<file path="src/rtl/motor_cmd_deframer_pkg.sv">
// motor_cmd_deframer_pkg: frame geometry and deframer state encoding shared with the status transmitter and top level.
package motor_cmd_deframer_pkg;
    localparam int MOTOR_NUM_CH = 10;
    localparam int DIV_W = 15;
    localparam int STEP_W = 14;
    localparam int CMD_FRAME_BYTES = 5;
    localparam int GAP_TIMEOUT = 2400;
    typedef enum logic [2:0] {IDLE, B1, B2, B3, B4} cmd_state_t;
endpackage

</file>
<file path="src/rtl/motor_cmd_deframer_if.sv">
// motor_cmd_deframer_if: receiver byte stream in, per-channel command registers and status out.
interface motor_cmd_deframer_if #(
    parameter int NUM_CH = motor_cmd_deframer_pkg::MOTOR_NUM_CH,
    parameter int DIV_W = motor_cmd_deframer_pkg::DIV_W,
    parameter int STEP_W = motor_cmd_deframer_pkg::STEP_W
);
    logic [7:0] rx_data;
    logic rx_ready;
    logic [NUM_CH-1:0] ch_active;
    logic [NUM_CH*DIV_W-1:0] divider;
    logic [NUM_CH*STEP_W-1:0] steps_to_go;
    logic [NUM_CH-1:0] pending;
    logic [NUM_CH-1:0] load_strobe;
    logic frame_err;
    logic [NUM_CH-1:0] overflow;
    modport master (output rx_data, rx_ready, ch_active,
                    input divider, steps_to_go, pending, load_strobe, frame_err, overflow);
    modport slave (input rx_data, rx_ready, ch_active,
                   output divider, steps_to_go, pending, load_strobe, frame_err, overflow);
endinterface

</file>
<file path="src/rtl/motor_cmd_deframer_slot.sv">
// motor_cmd_deframer_slot: one channel's holding registers, pending/overflow flags and consume edge detect.
module motor_cmd_deframer_slot #(
    parameter int DIV_W = motor_cmd_deframer_pkg::DIV_W,
    parameter int STEP_W = motor_cmd_deframer_pkg::STEP_W
) (
    input  logic CLK,
    input  logic reset,
    input  logic commit_en,
    input  logic [DIV_W-1:0] commit_div,
    input  logic [STEP_W-1:0] commit_steps,
    input  logic active,
    output logic [DIV_W-1:0] divider,
    output logic [STEP_W-1:0] steps,
    output logic pending,
    output logic load_strobe,
    output logic overflow
);
    logic active_q, consume, accept;
    assign consume = active & ~active_q;
    // a start edge frees the slot in the same cycle, so a coincident commit is still taken
    assign accept = commit_en & (~pending | consume);
    always_ff @(posedge CLK or posedge reset) begin
        if (reset) begin
            active_q <= 1'b0;
            divider <= '0;
            steps <= '0;
            pending <= 1'b0;
            load_strobe <= 1'b0;
            overflow <= 1'b0;
        end else begin
            active_q <= active;
            load_strobe <= accept;
            pending <= accept ? 1'b1 : consume ? 1'b0 : pending;
            overflow <= overflow | (commit_en & ~accept);
            if (accept) begin
                divider <= commit_div;
                steps <= commit_steps;
            end
        end
    end
endmodule

</file>
<file path="src/rtl/motor_cmd_deframer.sv">
// motor_cmd_deframer: assembles 5-byte command frames from the UART byte stream and routes them to per-channel slots.
module motor_cmd_deframer import motor_cmd_deframer_pkg::*; #(
    parameter int NUM_CH = motor_cmd_deframer_pkg::MOTOR_NUM_CH,
    parameter int DIV_W = motor_cmd_deframer_pkg::DIV_W,
    parameter int STEP_W = motor_cmd_deframer_pkg::STEP_W,
    parameter int GAP_TIMEOUT = motor_cmd_deframer_pkg::GAP_TIMEOUT
) (
    input logic CLK,
    input logic reset,
    motor_cmd_deframer_if.slave bus
);
    localparam int FW = DIV_W + STEP_W;
    localparam int GW = $clog2(GAP_TIMEOUT + 1);
    cmd_state_t state;
    logic rx_q, byte_pe, bad, commit_en, err;
    logic [3:0] ch;
    logic [23:0] word;
    logic [FW-1:0] commit_w;
    logic [GW-1:0] gap;
    logic [NUM_CH*DIV_W-1:0] div_v;
    logic [NUM_CH*STEP_W-1:0] steps_v;
    logic [NUM_CH-1:0] pend_v, ls_v, ovf_v;
    assign byte_pe = bus.rx_ready & ~rx_q;
    always_ff @(posedge CLK or posedge reset) begin
        if (reset) begin
            state <= IDLE;
            rx_q <= 1'b0;
            ch <= '0;
            bad <= 1'b0;
            word <= '0;
            commit_w <= '0;
            commit_en <= 1'b0;
            gap <= '0;
            err <= 1'b0;
        end else begin
            rx_q <= bus.rx_ready;
            err <= 1'b0;
            commit_en <= 1'b0;
            gap <= (state == IDLE || byte_pe) ? '0 : gap + GW'(1);
            if (byte_pe) begin
                case (state)
                    IDLE: begin
                        ch <= bus.rx_data[3:0];
                        bad <= bus.rx_data >= 8'(NUM_CH);
                        err <= bus.rx_data >= 8'(NUM_CH);
                        state <= B1;
                    end
                    B1: begin word <= {bus.rx_data, word[23:8]}; state <= B2; end
                    B2: begin word <= {bus.rx_data, word[23:8]}; state <= B3; end
                    B3: begin word <= {bus.rx_data, word[23:8]}; state <= B4; end
                    default: begin
                        commit_en <= ~bad;
                        commit_w <= FW'({bus.rx_data, word});
                        state <= IDLE;
                    end
                endcase
            end else if (state != IDLE && gap == GW'(GAP_TIMEOUT)) begin
                err <= 1'b1;
                word <= '0;
                state <= IDLE;
            end
        end
    end
    for (genvar i = 0; i < NUM_CH; i++) begin : g_slot
        motor_cmd_deframer_slot #(.DIV_W(DIV_W), .STEP_W(STEP_W)) u_slot (
            .CLK(CLK),
            .reset(reset),
            .commit_en(commit_en && ch == 4'(i)),
            .commit_div(commit_w[DIV_W-1:0]),
            .commit_steps(commit_w[FW-1:DIV_W]),
            .active(bus.ch_active[i]),
            .divider(div_v[i*DIV_W +: DIV_W]),
            .steps(steps_v[i*STEP_W +: STEP_W]),
            .pending(pend_v[i]),
            .load_strobe(ls_v[i]),
            .overflow(ovf_v[i])
        );
    end
    assign bus.divider = div_v;
    assign bus.steps_to_go = steps_v;
    assign bus.pending = pend_v;
    assign bus.load_strobe = ls_v;
    assign bus.overflow = ovf_v;
    assign bus.frame_err = err;
endmodule

</file>
<file path="src/flat_wrapper.sv">
// flat-port wrapper written by rule: the top's interface ports become plain ports
module motor_cmd_deframer_flat import motor_cmd_deframer_pkg::*;
#(
    parameter int NUM_CH = motor_cmd_deframer_pkg::MOTOR_NUM_CH,
    parameter int DIV_W = motor_cmd_deframer_pkg::DIV_W,
    parameter int STEP_W = motor_cmd_deframer_pkg::STEP_W,
    parameter int GAP_TIMEOUT = motor_cmd_deframer_pkg::GAP_TIMEOUT
)
  (CLK, reset, bus_rx_data, bus_rx_ready, bus_ch_active, bus_divider, bus_steps_to_go, bus_pending, bus_load_strobe, bus_frame_err, bus_overflow);
  motor_cmd_deframer_if #(.NUM_CH(NUM_CH), .DIV_W(DIV_W), .STEP_W(STEP_W)) bus_i ();
  input logic CLK;
  input logic reset;
  input wire logic [$bits(bus_i.rx_data)-1:0] bus_rx_data;
  input wire logic [$bits(bus_i.rx_ready)-1:0] bus_rx_ready;
  input wire logic [$bits(bus_i.ch_active)-1:0] bus_ch_active;
  output wire logic [$bits(bus_i.divider)-1:0] bus_divider;
  output wire logic [$bits(bus_i.steps_to_go)-1:0] bus_steps_to_go;
  output wire logic [$bits(bus_i.pending)-1:0] bus_pending;
  output wire logic [$bits(bus_i.load_strobe)-1:0] bus_load_strobe;
  output wire logic [$bits(bus_i.frame_err)-1:0] bus_frame_err;
  output wire logic [$bits(bus_i.overflow)-1:0] bus_overflow;
  assign bus_i.rx_data = bus_rx_data;
  assign bus_i.rx_ready = bus_rx_ready;
  assign bus_i.ch_active = bus_ch_active;
  assign bus_divider = bus_i.divider;
  assign bus_steps_to_go = bus_i.steps_to_go;
  assign bus_pending = bus_i.pending;
  assign bus_load_strobe = bus_i.load_strobe;
  assign bus_frame_err = bus_i.frame_err;
  assign bus_overflow = bus_i.overflow;
  motor_cmd_deframer #(.NUM_CH(NUM_CH), .DIV_W(DIV_W), .STEP_W(STEP_W), .GAP_TIMEOUT(GAP_TIMEOUT)) u_core (.CLK(CLK), .reset(reset), .bus(bus_i));
endmodule
</file>
<file path="config.mk">
export PLATFORM = ihp-sg13g2
export DESIGN_NAME = motor_cmd_deframer_flat
export DESIGN_NICKNAME = d
export VERILOG_FILES = /design/src/rtl/motor_cmd_deframer_pkg.sv /design/src/rtl/motor_cmd_deframer_if.sv /design/src/rtl/motor_cmd_deframer_slot.sv /design/src/rtl/motor_cmd_deframer.sv /design/src/flat_wrapper.sv
export SDC_FILE = /design/constraint.sdc
export NUM_CORES = 1
export LEC_CHECK = 0
export BUFFER_PORTS_ARGS = -buffer_cell sg13g2_buf_2
export CORE_MARGIN = 22
export CORE_UTILIZATION = 54
export DETAILED_ROUTE_END_ITERATION = 10
export PLACE_DENSITY = 0.81
export RECOVER_POWER = 100
export REMOVE_ABC_BUFFERS = 1
export SLEW_MARGIN = 30
export SYNTH_ARGS = -nofsm -noshare
export SYNTH_HDL_FRONTEND = slang
export SYNTH_SLANG_ARGS = --single-unit
</file>
<file path="constraint.sdc">
create_clock -name CLK -period 9.95 [get_ports CLK]
set_input_delay 0 -clock CLK [delete_from_list [all_inputs] [get_ports CLK]]
set_output_delay 0 -clock CLK [all_outputs]
set_load 0.05 [all_outputs]
</file>
# [Yosys cells after proc, flatten, opt, wreduce, memory -nomap -nowiden]
# Cells that the tools add are included.
[word_totals] elab_cells=232 out_inout_bits=321 register_bits=406 in_bits=21
[op_classes] n_bitwise=84 n_reduce_logical=31 n_eq_ne=14 magnitude_cmp=1 addsub=1 mux=32
[ops] operator="two-way mux 24 bit" n=3
[ops] operator="inverter 1 bit" n=33
[ops] operator="bitwise AND 1 bit" n=31
[ops] operator="two-way mux 1 bit" n=25
[ops] operator="nonzero test 2 bit" n=11
[ops] operator="bitwise OR 1 bit" n=20
[ops] operator="equality test 4 x 3 -> 1 bit (second input constant)" n=4
[ops] operator="adder 12 x 1 -> 12 bit (second input constant)" n=1
[ops] operator="equality test 12 bit (second input constant)" n=1
[ops] operator="two-way mux 12 bit" n=1
[ops] operator="case mux 3 bit (4 select lines)" n=1
[ops] operator="logical AND 1 bit" n=11
[ops] operator="equality test 4 x 2 -> 1 bit (second input constant)" n=2
[ops] operator="equality test 4 bit (second input constant)" n=2
[ops] operator=">= comparator 8 x 4 -> 1 bit (second input constant)" n=1
[ops] operator="equality test 3 x 2 -> 1 bit (second input constant)" n=2
[ops] operator="two-way mux 3 bit" n=2
[ops] operator="AND reduction 2 bit" n=3
[ops] operator="equality test 4 x 1 -> 1 bit (second input constant)" n=1
[ops] operator="logical NOT 4 bit" n=1
[ops] operator="OR reduction 4 bit" n=1
[ops] operator="equality test 3 x 1 -> 1 bit (second input constant)" n=1
[ops] operator="logical NOT 3 bit" n=1
[ops] operator="nonzero test 3 bit" n=1
[ops] operator="other kinds (3)" n=3

# [Depth between registers and ports, before layout]
# Gate-level depths: netlist (run 1).
[depth] ltp_word=7 mapped_depth=7 mapped_depth_nobuf=4

# [By module]
# Synthesis (run 1) repeated with hierarchy kept, for this count alone.
[unflattened] cells_unflattened=1033 hier_area_um2=29571.1
[modules_own_cells] module="motor_cmd_deframer_slot" cells_per_inst=75 area_each_um2=2369.6 n_inst=10 seq_area_each_um2=1616.6
[modules_own_cells] module="motor_cmd_deframer" cells_per_inst=283 area_each_um2=5875.0 n_inst=1 seq_area_each_um2=3723.1

# [Least setup slack after synthesis (run 1)]
# OpenSTA, ideal clock, no wires.
[synth_path] path_type="register to register" start="register u_core.ch[3]" end="register u_core.g_slot[4].u_slot.divider[0]" period_less_slack_ps=1037 arrival_ps=916 n_path_buf=3 setup_ps=121 path_stages_with_launch=8 required_time_ps=9829 setup_slack_ps=8913 cell_sequence="dfrbpq_1 -> buf_16 -> nand3b_1 -> buf_4 -> nor3_2 -> nand2_2 -> buf_8 -> mux2_1"
[synth_between] elab_chain_len=3
[synth_lines] element="start, declared" line="motor_cmd_deframer.sv:16" text="logic [3:0] ch;"
[synth_lines] element="start signal, assigned" line="motor_cmd_deframer.sv:43" text="ch <= bus.rx_data[3:0];"
[synth_lines] element="equality test 4 x 3 -> 1 bit" line="motor_cmd_deframer.sv:68" text=".commit_en(commit_en && ch == 4'(i)),"
[synth_lines] element="logical AND 1 bit" line="motor_cmd_deframer.sv:68"
[synth_lines] element="bitwise AND 1 bit" line="motor_cmd_deframer_slot.sv:21" text="assign accept = commit_en & (~pending | consume);"
[synth_lines] element="end signal, assigned" line="motor_cmd_deframer_slot.sv:36" text="divider <= commit_div;"
[synth_lines] element="end, declared" line="motor_cmd_deframer_slot.sv:12" text="output logic [DIV_W-1:0] divider,"
# No other way between the ends.
# A chain may end at the register's enable or synchronous reset.

==> results of run 1 <==
==> power by group through the flow <==
stage	combinational (W)	clock, W	sequential [W]
5_1_grt	0.000429	0.00139	0.00258
2_1_floorplan	0.000135	0	0.00272
4_1_cts	0.000415	0.00134	0.00257
6_report	0.000397	0.00134	0.00256
3_3_place_gp	0.000400	0	0.00258
3_5_place_dp	0.000409	0	0.00258
==> sequential cells by signal, indices dropped and copies added (netlist names), 3 cells and up <==
name                              cells
u_core.gap                           12
u_core.ch                             4
u_core.g_slot.u_slot.load_strobe     10
u_core.g_slot.u_slot.active_q        10
u_core.state                          3
u_core.word                          24
u_core.g_slot.u_slot.pending         10
u_core.g_slot.u_slot.overflow        10
u_core.commit_w                      29
u_core.g_slot.u_slot.steps          140
u_core.g_slot.u_slot.divider        150
==> timing repair <==
item,4_1_cts,5_1_grt
setup endpoints to repair,0,0
gates resized for setup,0,0
hold buffers,20,0
hold endpoints to repair,44,0
==> placed cells by master, fill, tap and decap left out, drive strengths merged <==
master,count
xnor2,7
o21ai,38
mux2,323
and2,1
dlygate4sd3,20
nand2b,15
buf,555
a21o,7
nor4,6
nand3b,3
nand3,3
a21oi,1
nand4,1
nor2,19
or2,7
inv,34
xor2,4
nor3,15
nor2b,1
and4,2
dfrbpq,406
nand2,71
==> stage by stage <==
| step | instance area (um^2) | hold slack [ps] | power [W] |
|---|---|---|---|
| 2_1_floorplan | 27800 | 32.2 | 0.00285 |
| 3_3_place_gp | 32000 | 97.5 | 0.00298 |
| 3_5_place_dp | 32000 | 98.1 | 0.00299 |
| 4_1_cts | 35100 | 102 | 0.00432 |
| 5_1_grt | 34400 | 94.5 | 0.00440 |
| 6_report | 34400 | 131 | 0.00430 |
==> per-layer routing <==
metal,wire length [um],GRT usage
Metal5,0,0
Metal4,526,0
Metal3,27000,0.163
Metal2,32200,0.248
==> how the worst max path moves through the flow <==
stage                     cells after the start  slack [ps]  start                                 end
after floorplan                               1        2910  reset                          u_core.bad
after global placement                       10        8040  reset    u_core.g_slot[1].u_slot.steps[3]
after detailed placement                     10        7940  reset    u_core.g_slot[1].u_slot.steps[3]
after CTS                                    11        7920  reset  u_core.g_slot[3].u_slot.divider[8]
after global routing                         11        7770  reset    u_core.g_slot[7].u_slot.steps[4]
final                                        11        7920  reset  u_core.g_slot[3].u_slot.divider[8]
==> kinds of logic (layout without fill, tap and decap cells) <==
| logic type | count (synthesis) | in the layout |
|---|---|---|
| xor+xnor | 11 | 11 |
| compound gates | 46 | 46 |
| mux | 323 | 323 |
| buf+inv | 144 | 609 |
| flops | 406 | 406 |
| simple gates | 144 | 144 |
==> cell type report <==
class / instances / area (um^2)
sequential: 406 / 19900
fill: 2460 / 19100
multi-input combinational: 524 / 7650
timing repair buffer: 510 / 3900
clock buffer: 65 / 2750
inverter: 33 / 180
clock inverter: 1 / 7.26
==> synthesized netlist by cell type, drive strengths merged <==
| cell | n | area (um^2) |
|---|---|---|
| dfrbpq | 406 | 19900 |
| mux2 | 323 | 5870 |
| buf | 111 | 1320 |
| nand2 | 71 | 552 |
| o21ai | 38 | 345 |
| inv | 33 | 180 |
| nor2 | 19 | 138 |
| nand2b | 15 | 142 |
| nor3 | 15 | 187 |
| a21o | 7 | 88.9 |
| or2 | 7 | 63.5 |
| xnor2 | 7 | 102 |
| nor4 | 6 | 87.1 |
| xor2 | 4 | 58.1 |
| nand3 | 3 | 27.2 |
| nand3b | 3 | 38.1 |
| and4 | 2 | 29.0 |
| a21oi | 1 | 9.07 |
| and2 | 1 | 9.07 |
| nand4 | 1 | 10.9 |
| nor2b | 1 | 9.07 |
==> critical path, cell delays in order <==
cell	delay, ps
dlygate4sd3_1	360
buf_2	70
inv_1	120
buf_1	170
buf_1	170
buf_1	200
buf_1	190
buf_1	200
buf_1	230
buf_1	210
buf_1	250
==> flow_metrics.tcl, run 1 <==
set metrics [dict create \
    status "complete, no violations" \
    dp_slack_ps 7940 \
    synthSimpleGateAreaFrac 0.0443 \
    placed_cells 1453 \
    post-cts-setup-buffers 0 \
    seqPwrFrac 0.596 \
    synthXorXnorAreaFrac 0.00548 \
    n_tap_cell 0 \
    drv_fanout 0 \
    cts_buffers 60 \
    ys_seq_area_frac 0.682 \
    post-route-period-util 0.204 \
    finClkSkew_ps 8.98 \
    worstSetupEndpointType "asynchronous set/reset pin" \
    vdd_ir_drop_max_v 0.00158 \
    whs_endpoint "u_core.g_slot[5].u_slot.active_q" \
    drt-total-wl_um 59700 \
    gr-total-overflow 0 \
    syn_avg_cell_area_um2 27.1 \
    clockPowerShare 0.312 \
    synth.area.mux_share 0.201 \
    coreArea_um2 53500 \
    period_needed_ps 2030 \
    die_w_um 276 \
    synth_comb_area_leader "multiplexers" \
    finalHoldViolCount 0 \
    antenna_left 0 \
    holdPathStages 2 \
    htree_levels 3 \
    setup_violations 0 \
    drive_gt1_frac 0.0513 \
    finalMaxSlewViolations 0 \
    maxCapViolations 0 \
    drc 0 \
    pwr-share-comb 0.092 \
    path_class "in2async" \
    crit_fanout 8 \
    vias 9553 \
    viasPerCell 6.21 \
    io_buffer_count 341 \
    p_sw_w 0.000833 \
    gp_congestion 0.595 \
    timing.rr.start "u_core.ch[3]" \
    start_kind "input port" \
    dieArea_um2 76400 \
    drt-wirelength-per-cell_um 38.8 \
    cts_buffer_depth 3 \
    rows 61 \
    clock_sinks 406 \
    drt_iter0_drc 397 \
    final.setup.worst_slack_ps 7920 \
    required_ps 10100 \
    io_pins 342 \
    max_slew.worst_pin.slew_ps 512 \
    r2r_end "u_core.g_slot[4].u_slot.steps[5]" \
    synth_cell_types 30 \
    cts_tree "done" \
    cts_root_buffer "buf_8" \
    mappedNetlistArea_um2 29200 \
    antennaDiodeCount 0 \
    cts.clk_slew.worst_paths_ps 30 \
    drt-pass1-iter-count 4 \
    ff2ff_path_depth 6 \
    cp.arrival_ps 2180 \
    swShare 0.194 \
    power.internal_w 0.00346 \
    clock_latency_ps 340 \
    fin_cells 1539 \
    power_density_nw_per_um2 125 \
    grt.total_usage 0.101 \
    grt_pass1_wl_um 87600 \
    slew_headroom 0.796 \
    synth_compound_area_frac 0.0152 \
    fin_nets 1556 \
    initial_utilization 0.545 \
    min_from "bus_ch_active[5]" \
    hold_class "in2reg" \
    fin_tns_setup_ps 0 \
    grt_pass1_vias 10500 \
    p_leak_nw 1450 \
    utilization 0.643 \
    yosysWarnings 1 \
    hpwl_um 46100 \
    area.growth.synth_to_final_pct 17.9 \
    grt_max_degree 9 \
    grt_antenna_before_repair 0 \
    rsz0062_at_grt "no" \
    die_h_um 276 \
    synth_seq_cells 406 \
    max_freq_ghz 0.493 \
    reg2reg_slack_ps 7950 \
    synthCells 1074 \
]
Power figures use the tool's default switching activity.
==> run 2, diff against run 1 <==
Settings changed: ABC_AREA from default to 1.
Clock period 9.95 ns to 1.9 ns, I/O delays scaled along.
==> run 2 against run 1 <==
Synthesized area fell by 2.5%. Setup slack got worse by 7700 ps. Total power rose to 5.9 times the previous value. Worst hold slack improved by 2.3 ps. Clock skew rose by 3.4 ps. Global-route usage rose by 0.86 points. Non-clock buffer count rose by 76.
==> flow_metrics.tcl, run 2 <==
set metrics [dict create \
    synth_seq_cells 406 \
    slew_headroom 0.844 \
    drt-pass1-iter-count 4 \
    status "complete, no violations" \
    die_w_um 273 \
    start_kind "flop" \
    largest-register "u_core.g_slot.u_slot.divider" \
    mostFrequentLayoutCell "buf_1" \
    cts.clk_slew.worst_paths_ps 30 \
    die_h_um 273 \
    maxCapViolations 0 \
    crit_end "u_core.g_slot[0].u_slot.divider[13]" \
    ys_seq_area_frac 0.700 \
    finalMaxSlewViolations 0 \
    worstSetupEndpointType "flop" \
    synthFlopType "dfrbpq_1" \
    fin_cells 1985 \
    path_class "reg2reg" \
    hold_class "in2reg" \
    grt_pass1_vias 12400 \
    io_buffer_count 341 \
    fin_nets 2002 \
    yosysWarnings 1 \
    n_tap_cell 0 \
    yosysMostFrequentCell "dfrbpq_1" \
    syn_avg_cell_area_um2 19.6 \
    slowest_stage "nand2_1" \
    cts_buffers 60 \
    vias 12100 \
    yosys.area.top_type "dfrbpq_1" \
    finalHoldViolCount 0 \
    cts_tree "done" \
    rows 60 \
    fin_tns_setup_ps 0 \
    synth_cell_types 22 \
    drt-total-wl_um 63900 \
    viasPerCell 6.08 \
    drive_gt1_frac 0.0413 \
    largest_reg_flops 150 \
    mappedNetlistArea_um2 28400 \
    reg2reg_slack_ps 220 \
    post-cts-setup-buffers 0 \
    clock_latency_ps 340 \
    yosys.area.top_type_share 0.700 \
    max_freq_ghz 0.594 \
    synthCells 1450 \
    cp.arrival_ps 1870 \
    setup_violations 0 \
    r2r_end "u_core.g_slot[0].u_slot.divider[13]" \
    hpwl_um 50300 \
    timing.rr.start "u_core.commit_en" \
    cts_resized 0 \
    drt-wirelength-per-cell_um 32.2 \
    required_ps 2090 \
    ff2ff_path_depth 8 \
    drv_fanout 0 \
    antennaDiodeCount 0 \
    grt.total_usage 0.109 \
    max_slew.worst_pin.slew_ps 391 \
    cp_cell_sequence "inv_1, nor3_1, inv_1, nor2_1, nand2_1, buf_1, buf_1, o21ai_1" \
    cts_root_buffer "buf_8" \
    grt_pass1_wl_um 93700 \
    antenna_left 0 \
    placed_cells 1900 \
    power_density_nw_per_um2 733 \
    crit_fanout 8 \
    cts_buffer_depth 3 \
    gr-total-overflow 0 \
    final_area_um2 34400 \
    slowest_delay_ps 390 \
    synthTopCellsByArea "dfrbpq_1 (70%), o21ai_1 (11%), nand2_1 (9.6%), inv_1 (2.0%), buf_2 (1.4%)" \
    area.growth.synth_to_final_pct 21.0 \
    grt_max_degree 9 \
    initial_utilization 0.547 \
    post-route-period-util 0.886 \
    htree_levels 3 \
    largest_registers "u_core.g_slot.u_slot.divider: 150 flops, u_core.g_slot.u_slot.steps: 140 flops, u_core.commit_w: 29 flops" \
    finClkSkew_ps 12.4 \
    n_fill_cell 2520 \
    coreArea_um2 51900 \
    vdd_ir_drop_max_v 0.0153 \
    hold_buffers 19 \
    io_pins 342 \
    p_leak_nw 1310 \
    dieArea_um2 74800 \
    cp-startpoint "u_core.commit_en" \
    synth_common_cells "dfrbpq_1 (406), nand2_1 (376), o21ai_1 (360)" \
    gp_congestion 0.579 \
    drc 0 \
    drt_iter0_drc 591 \
    clock_sinks 406 \
    most-common-layout-cells "buf_1 (557), dfrbpq_1 (406), nand2_1 (378), o21ai_1 (360), inv_1 (103)" \
    placed_area_um2 32000 \
    period_needed_ps 1680 \
    grt_antenna_before_repair 0 \
    rsz0062_at_grt "no" \
]
-- run 2: cell types whose count changed after synthesis, moves of 7 or more --
cell and change:
buf_1 -24, buf_2 +40, buf_8 -15, inv_1 +70
mux2_1 -319, nand2_1 +315, nor2_1 +11, o21ai_1 +322
or2_1 -7, xnor2_1 -7
-- run 2: area by class of cell --
type | count | area (um^2) | area share
flip-flops and latches | 406 | 19900 | 0.578
multi-input cells | 822 | 6740 | 0.196
repair buffers | 586 | 4440 | 0.129
clock buffers | 65 | 2750 | 0.0800
inverters | 105 | 575 | 0.0167
clock inverters | 1 | 7.26 | 0.000211
-- run 2: where the power goes --
| group | switching (W) | total [W] | internal, W |
|---|---|---|---|
| combinational | 0.00316 | 0.00402 | 0.000855 |
| clock | 0.00238 | 0.00698 | 0.00460 |
| sequential | 0.000533 | 0.0142 | 0.0137 |
| total | 0.00607 | 0.0252 | 0.0191 |
-- run 2: worst min path at each step --
| stage | start | to | slack [ps] | depth (start not counted) |
|---|---|---|---|---|
| after CTS | reset | u_core.word[20] | 110 | 3 |
| after global routing | bus_ch_active[3] | u_core.g_slot[3].u_slot.active_q | 100 | 2 |
| after floorplan | bus_ch_active[0] | u_core.g_slot[0].u_slot.active_q | 30 | 0 |
| final | bus_ch_active[6] | u_core.g_slot[6].u_slot.active_q | 130 | 2 |
| after detailed placement | bus_ch_active[3] | u_core.g_slot[3].u_slot.active_q | 100 | 1 |
| after global placement | bus_ch_active[0] | u_core.g_slot[0].u_slot.active_q | 100 | 1 |
-- run 2: cells by family (layout without fill, tap and decap cells) --
| kind of cell | count (synthesis) | in the layout | share of synthesized area |
|---|---|---|---|
| AOI/OAI and AO/OA | 367 | 367 | 0.117 |
| and+or+nand+nor | 455 | 455 | 0.121 |
| buffers and inverters | 222 | 757 | 0.0623 |
| DFF | 406 | 406 | 0.700 |
-- run 2: metal layers --
layer,global-route usage,wire length (um),vias up
Metal1,-,-,6073
Metal2,0.260,32600,5760
Metal3,0.182,29800,240
Metal4,0.00275,1540,5
Metal5,0,11,-
-- run 2: stage by stage --
step / hold WS (ps) / setup WS [ps] / power [W] / util
4_1_cts: 108 / 291 / 0.0255 / 0.676
5_1_grt: 98.1 / 93.4 / 0.0259 / 0.663
6_report: 134 / 217 / 0.0252 / 0.663
3_5_place_dp: 99.1 / 302 / 0.0185 / 0.617
3_3_place_gp: 97.8 / 392 / 0.0184 / 0.617
2_1_floorplan: 32.2 / -5140 / 0.0171 / -
-- run 2: critical path: cells and delay by family (launching register included) --
family | cells | cell delay [ps]
AND/OR/NAND/NOR | 3 | 650
buffers and inverters | 4 | 600
flip-flops | 1 | 170
AO/OA/AOI/OAI | 1 | 120
==> run 3, diff against run 2 <==
Settings changed: CAP_MARGIN from default to 25, CELL_PAD_IN_SITES_DETAIL_PLACEMENT from default to 2, CELL_PAD_IN_SITES_GLOBAL_PLACEMENT from default to 2, CORE_UTILIZATION 54 to 37, GPL_TIMING_DRIVEN from default to 0, PLACE_DENSITY 0.81 to default, PLACE_DENSITY_LB_ADDON from default to 0.1.
==> run 3 against run 2 <==
Critical path depth rose by 2. Non-clock buffer count fell by 6. Cell count fell by 0.30%. Largest power group unchanged.
==> flow_metrics.tcl, run 3 (synthesis results as in run 2) <==
set metrics [dict create \
    status "complete, no violations" \
    timing.hold.ws_ps 121 \
    htree_levels 3 \
    power_density_nw_per_um2 739 \
    crit_fanout 8 \
    start_kind "flop" \
    vias 12200 \
    coreArea_um2 76400 \
    drt-total-wl_um 78800 \
    slew_headroom 0.860 \
    n_fill_cell 4889 \
    initial_utilization 0.372 \
    worstSetupEndpointType "flop" \
    n_tap_cell 0 \
    period_needed_ps 1790 \
    die_w_um 321 \
    gp_congestion 0.531 \
    cts.clk_slew.worst_paths_ps 30 \
    grt.total_usage 0.0987 \
    cts_root_buffer "buf_8" \
    slowest_stage "dfrbpq_1" \
    drt-wirelength-per-cell_um 39.8 \
    rows 73 \
    p_leak_nw 2770 \
    required_ps 2110 \
    final.setup.worst_slack_ps 113 \
    seq_area_um2 19900 \
    grt_pass1_vias 13800 \
    finalMaxSlewViolations 0 \
    die_h_um 321 \
    finalHoldViolCount 0 \
    drt-pass1-iter-count 4 \
    antenna_left 0 \
    most-common-layout-cells "buf_1 (526), dfrbpq_1 (406), nand2_1 (374), o21ai_1 (360), inv_1 (103)" \
    hpwl_um 62500 \
    path_class "reg2reg" \
    drt_iter0_drc 356 \
    multi_input_area_um2 6770 \
    dp_slack_ps -141 \
    cts_buffers 60 \
    cts_buffer_depth 3 \
    cp.arrival_ps 2000 \
    io_pins 342 \
    path_delay_family "buffers and inverters" \
    drc 0 \
    max_freq_ghz 0.560 \
    io_buffer_count 341 \
    area.growth.synth_to_final_pct 21.2 \
    grt_pass1_wl_um 114000 \
    post-route-period-util 0.940 \
    maxCapViolations 0 \
    grt_antenna_before_repair 0 \
    largest_reg_flops 150 \
    cp_cell_sequence "inv_1, nor3_1, nand2_1, inv_1, nand2_2, buf_2, buf_1, buf_2, buf_1, o21ai_1" \
    grt_max_degree 9 \
    drv_fanout 0 \
    placed_area_um2 31900 \
    largest_registers "u_core.g_slot.u_slot.divider: 150 flops, u_core.g_slot.u_slot.steps: 140 flops, u_core.commit_w: 29 flops" \
    max_slew.worst_pin.slew_ps 352 \
    vdd_ir_drop_max_v 0.0165 \
    fin_nets 1996 \
    antennaDiodeCount 0 \
    final_area_um2 34500 \
    cts_tree "done" \
    clock_latency_ps 350 \
    drive_gt1_frac 0.0561 \
    fin_tns_setup_ps 0 \
    gr-total-overflow 0 \
    largest-register "u_core.g_slot.u_slot.divider" \
    clock_sinks 406 \
    finClkSkew_ps 11.8 \
    dieArea_um2 103000 \
    critPathBufInv 6 \
    setup_violations 0 \
    slowest_delay_ps 200 \
    viasPerCell 6.15 \
    hold_class "in2reg" \
    mostFrequentLayoutCell "buf_1" \
]
-- run 3: report_power, final --
part	total (W)	internal (W)	switching, W
Combinational	0.00417	0.000862	0.00331
Clock	0.00712	0.00460	0.00252
Sequential	0.0142	0.0137	0.000474
-- run 3: layout make-up --
class | instances | area share
Clock buffer | 65 | 0.0799
Clock inverter | 1 | 0.000211
Inverter | 105 | 0.0167
Multi-Input combinational cell | 822 | 0.196
Sequential cell | 406 | 0.577
Timing Repair Buffer | 580 | 0.130
-- run 3: layer usage --
metal	track usage	share of wire	up-vias	routed length, um
Metal1	-	-	6060	-
Metal2	0.239	0.53	6054	42000
Metal3	0.162	0.46	50	36200
Metal4	0.000952	0.0068	0	533
Metal5	0	0	-	0
-- run 3: per-stage QoR --
stage | total power (W) | util | cells
final | 0.0254 | 0.451 | 1979
after global routing | 0.0263 | 0.451 | 1979
after CTS | 0.0258 | 0.458 | 1979
after detailed placement | 0.0187 | 0.418 | 1894
after global placement | 0.0187 | 0.397 | 1674
after floorplan | 0.0171 | - | 1333
-- run 3: path summary, 6_finish.rpt --
| kind | start | to | slack [ps] | depth (start not counted) |
|---|---|---|---|---|
| worst max-delay path | u_core.ch[1] | u_core.g_slot[6].u_slot.steps[0] | 110 | 10 |
| worst min-delay path | bus_ch_active[4] | u_core.g_slot[4].u_slot.active_q | 120 | 2 |
| worst max register to register | u_core.ch[1] | u_core.g_slot[6].u_slot.steps[0] | 110 | 10 |
| worst min register to register | u_core.bad | u_core.commit_en | 250 | 1 |
| max in group asynchronous | reset | u_core.g_slot[2].u_slot.steps[10] | 730 | 7 |
| min in group asynchronous | reset | u_core.g_slot[9].u_slot.steps[6] | 320 | 4 |
-- run 3: what timing repair did --
item                                   CTS  global route
setup buffers                            0             1
pin swaps                                0             1
setup endpoints to repair               32            77
endpoints found under the hold margin   47             0
hold buffers                            19             0
resized for setup                       11            22
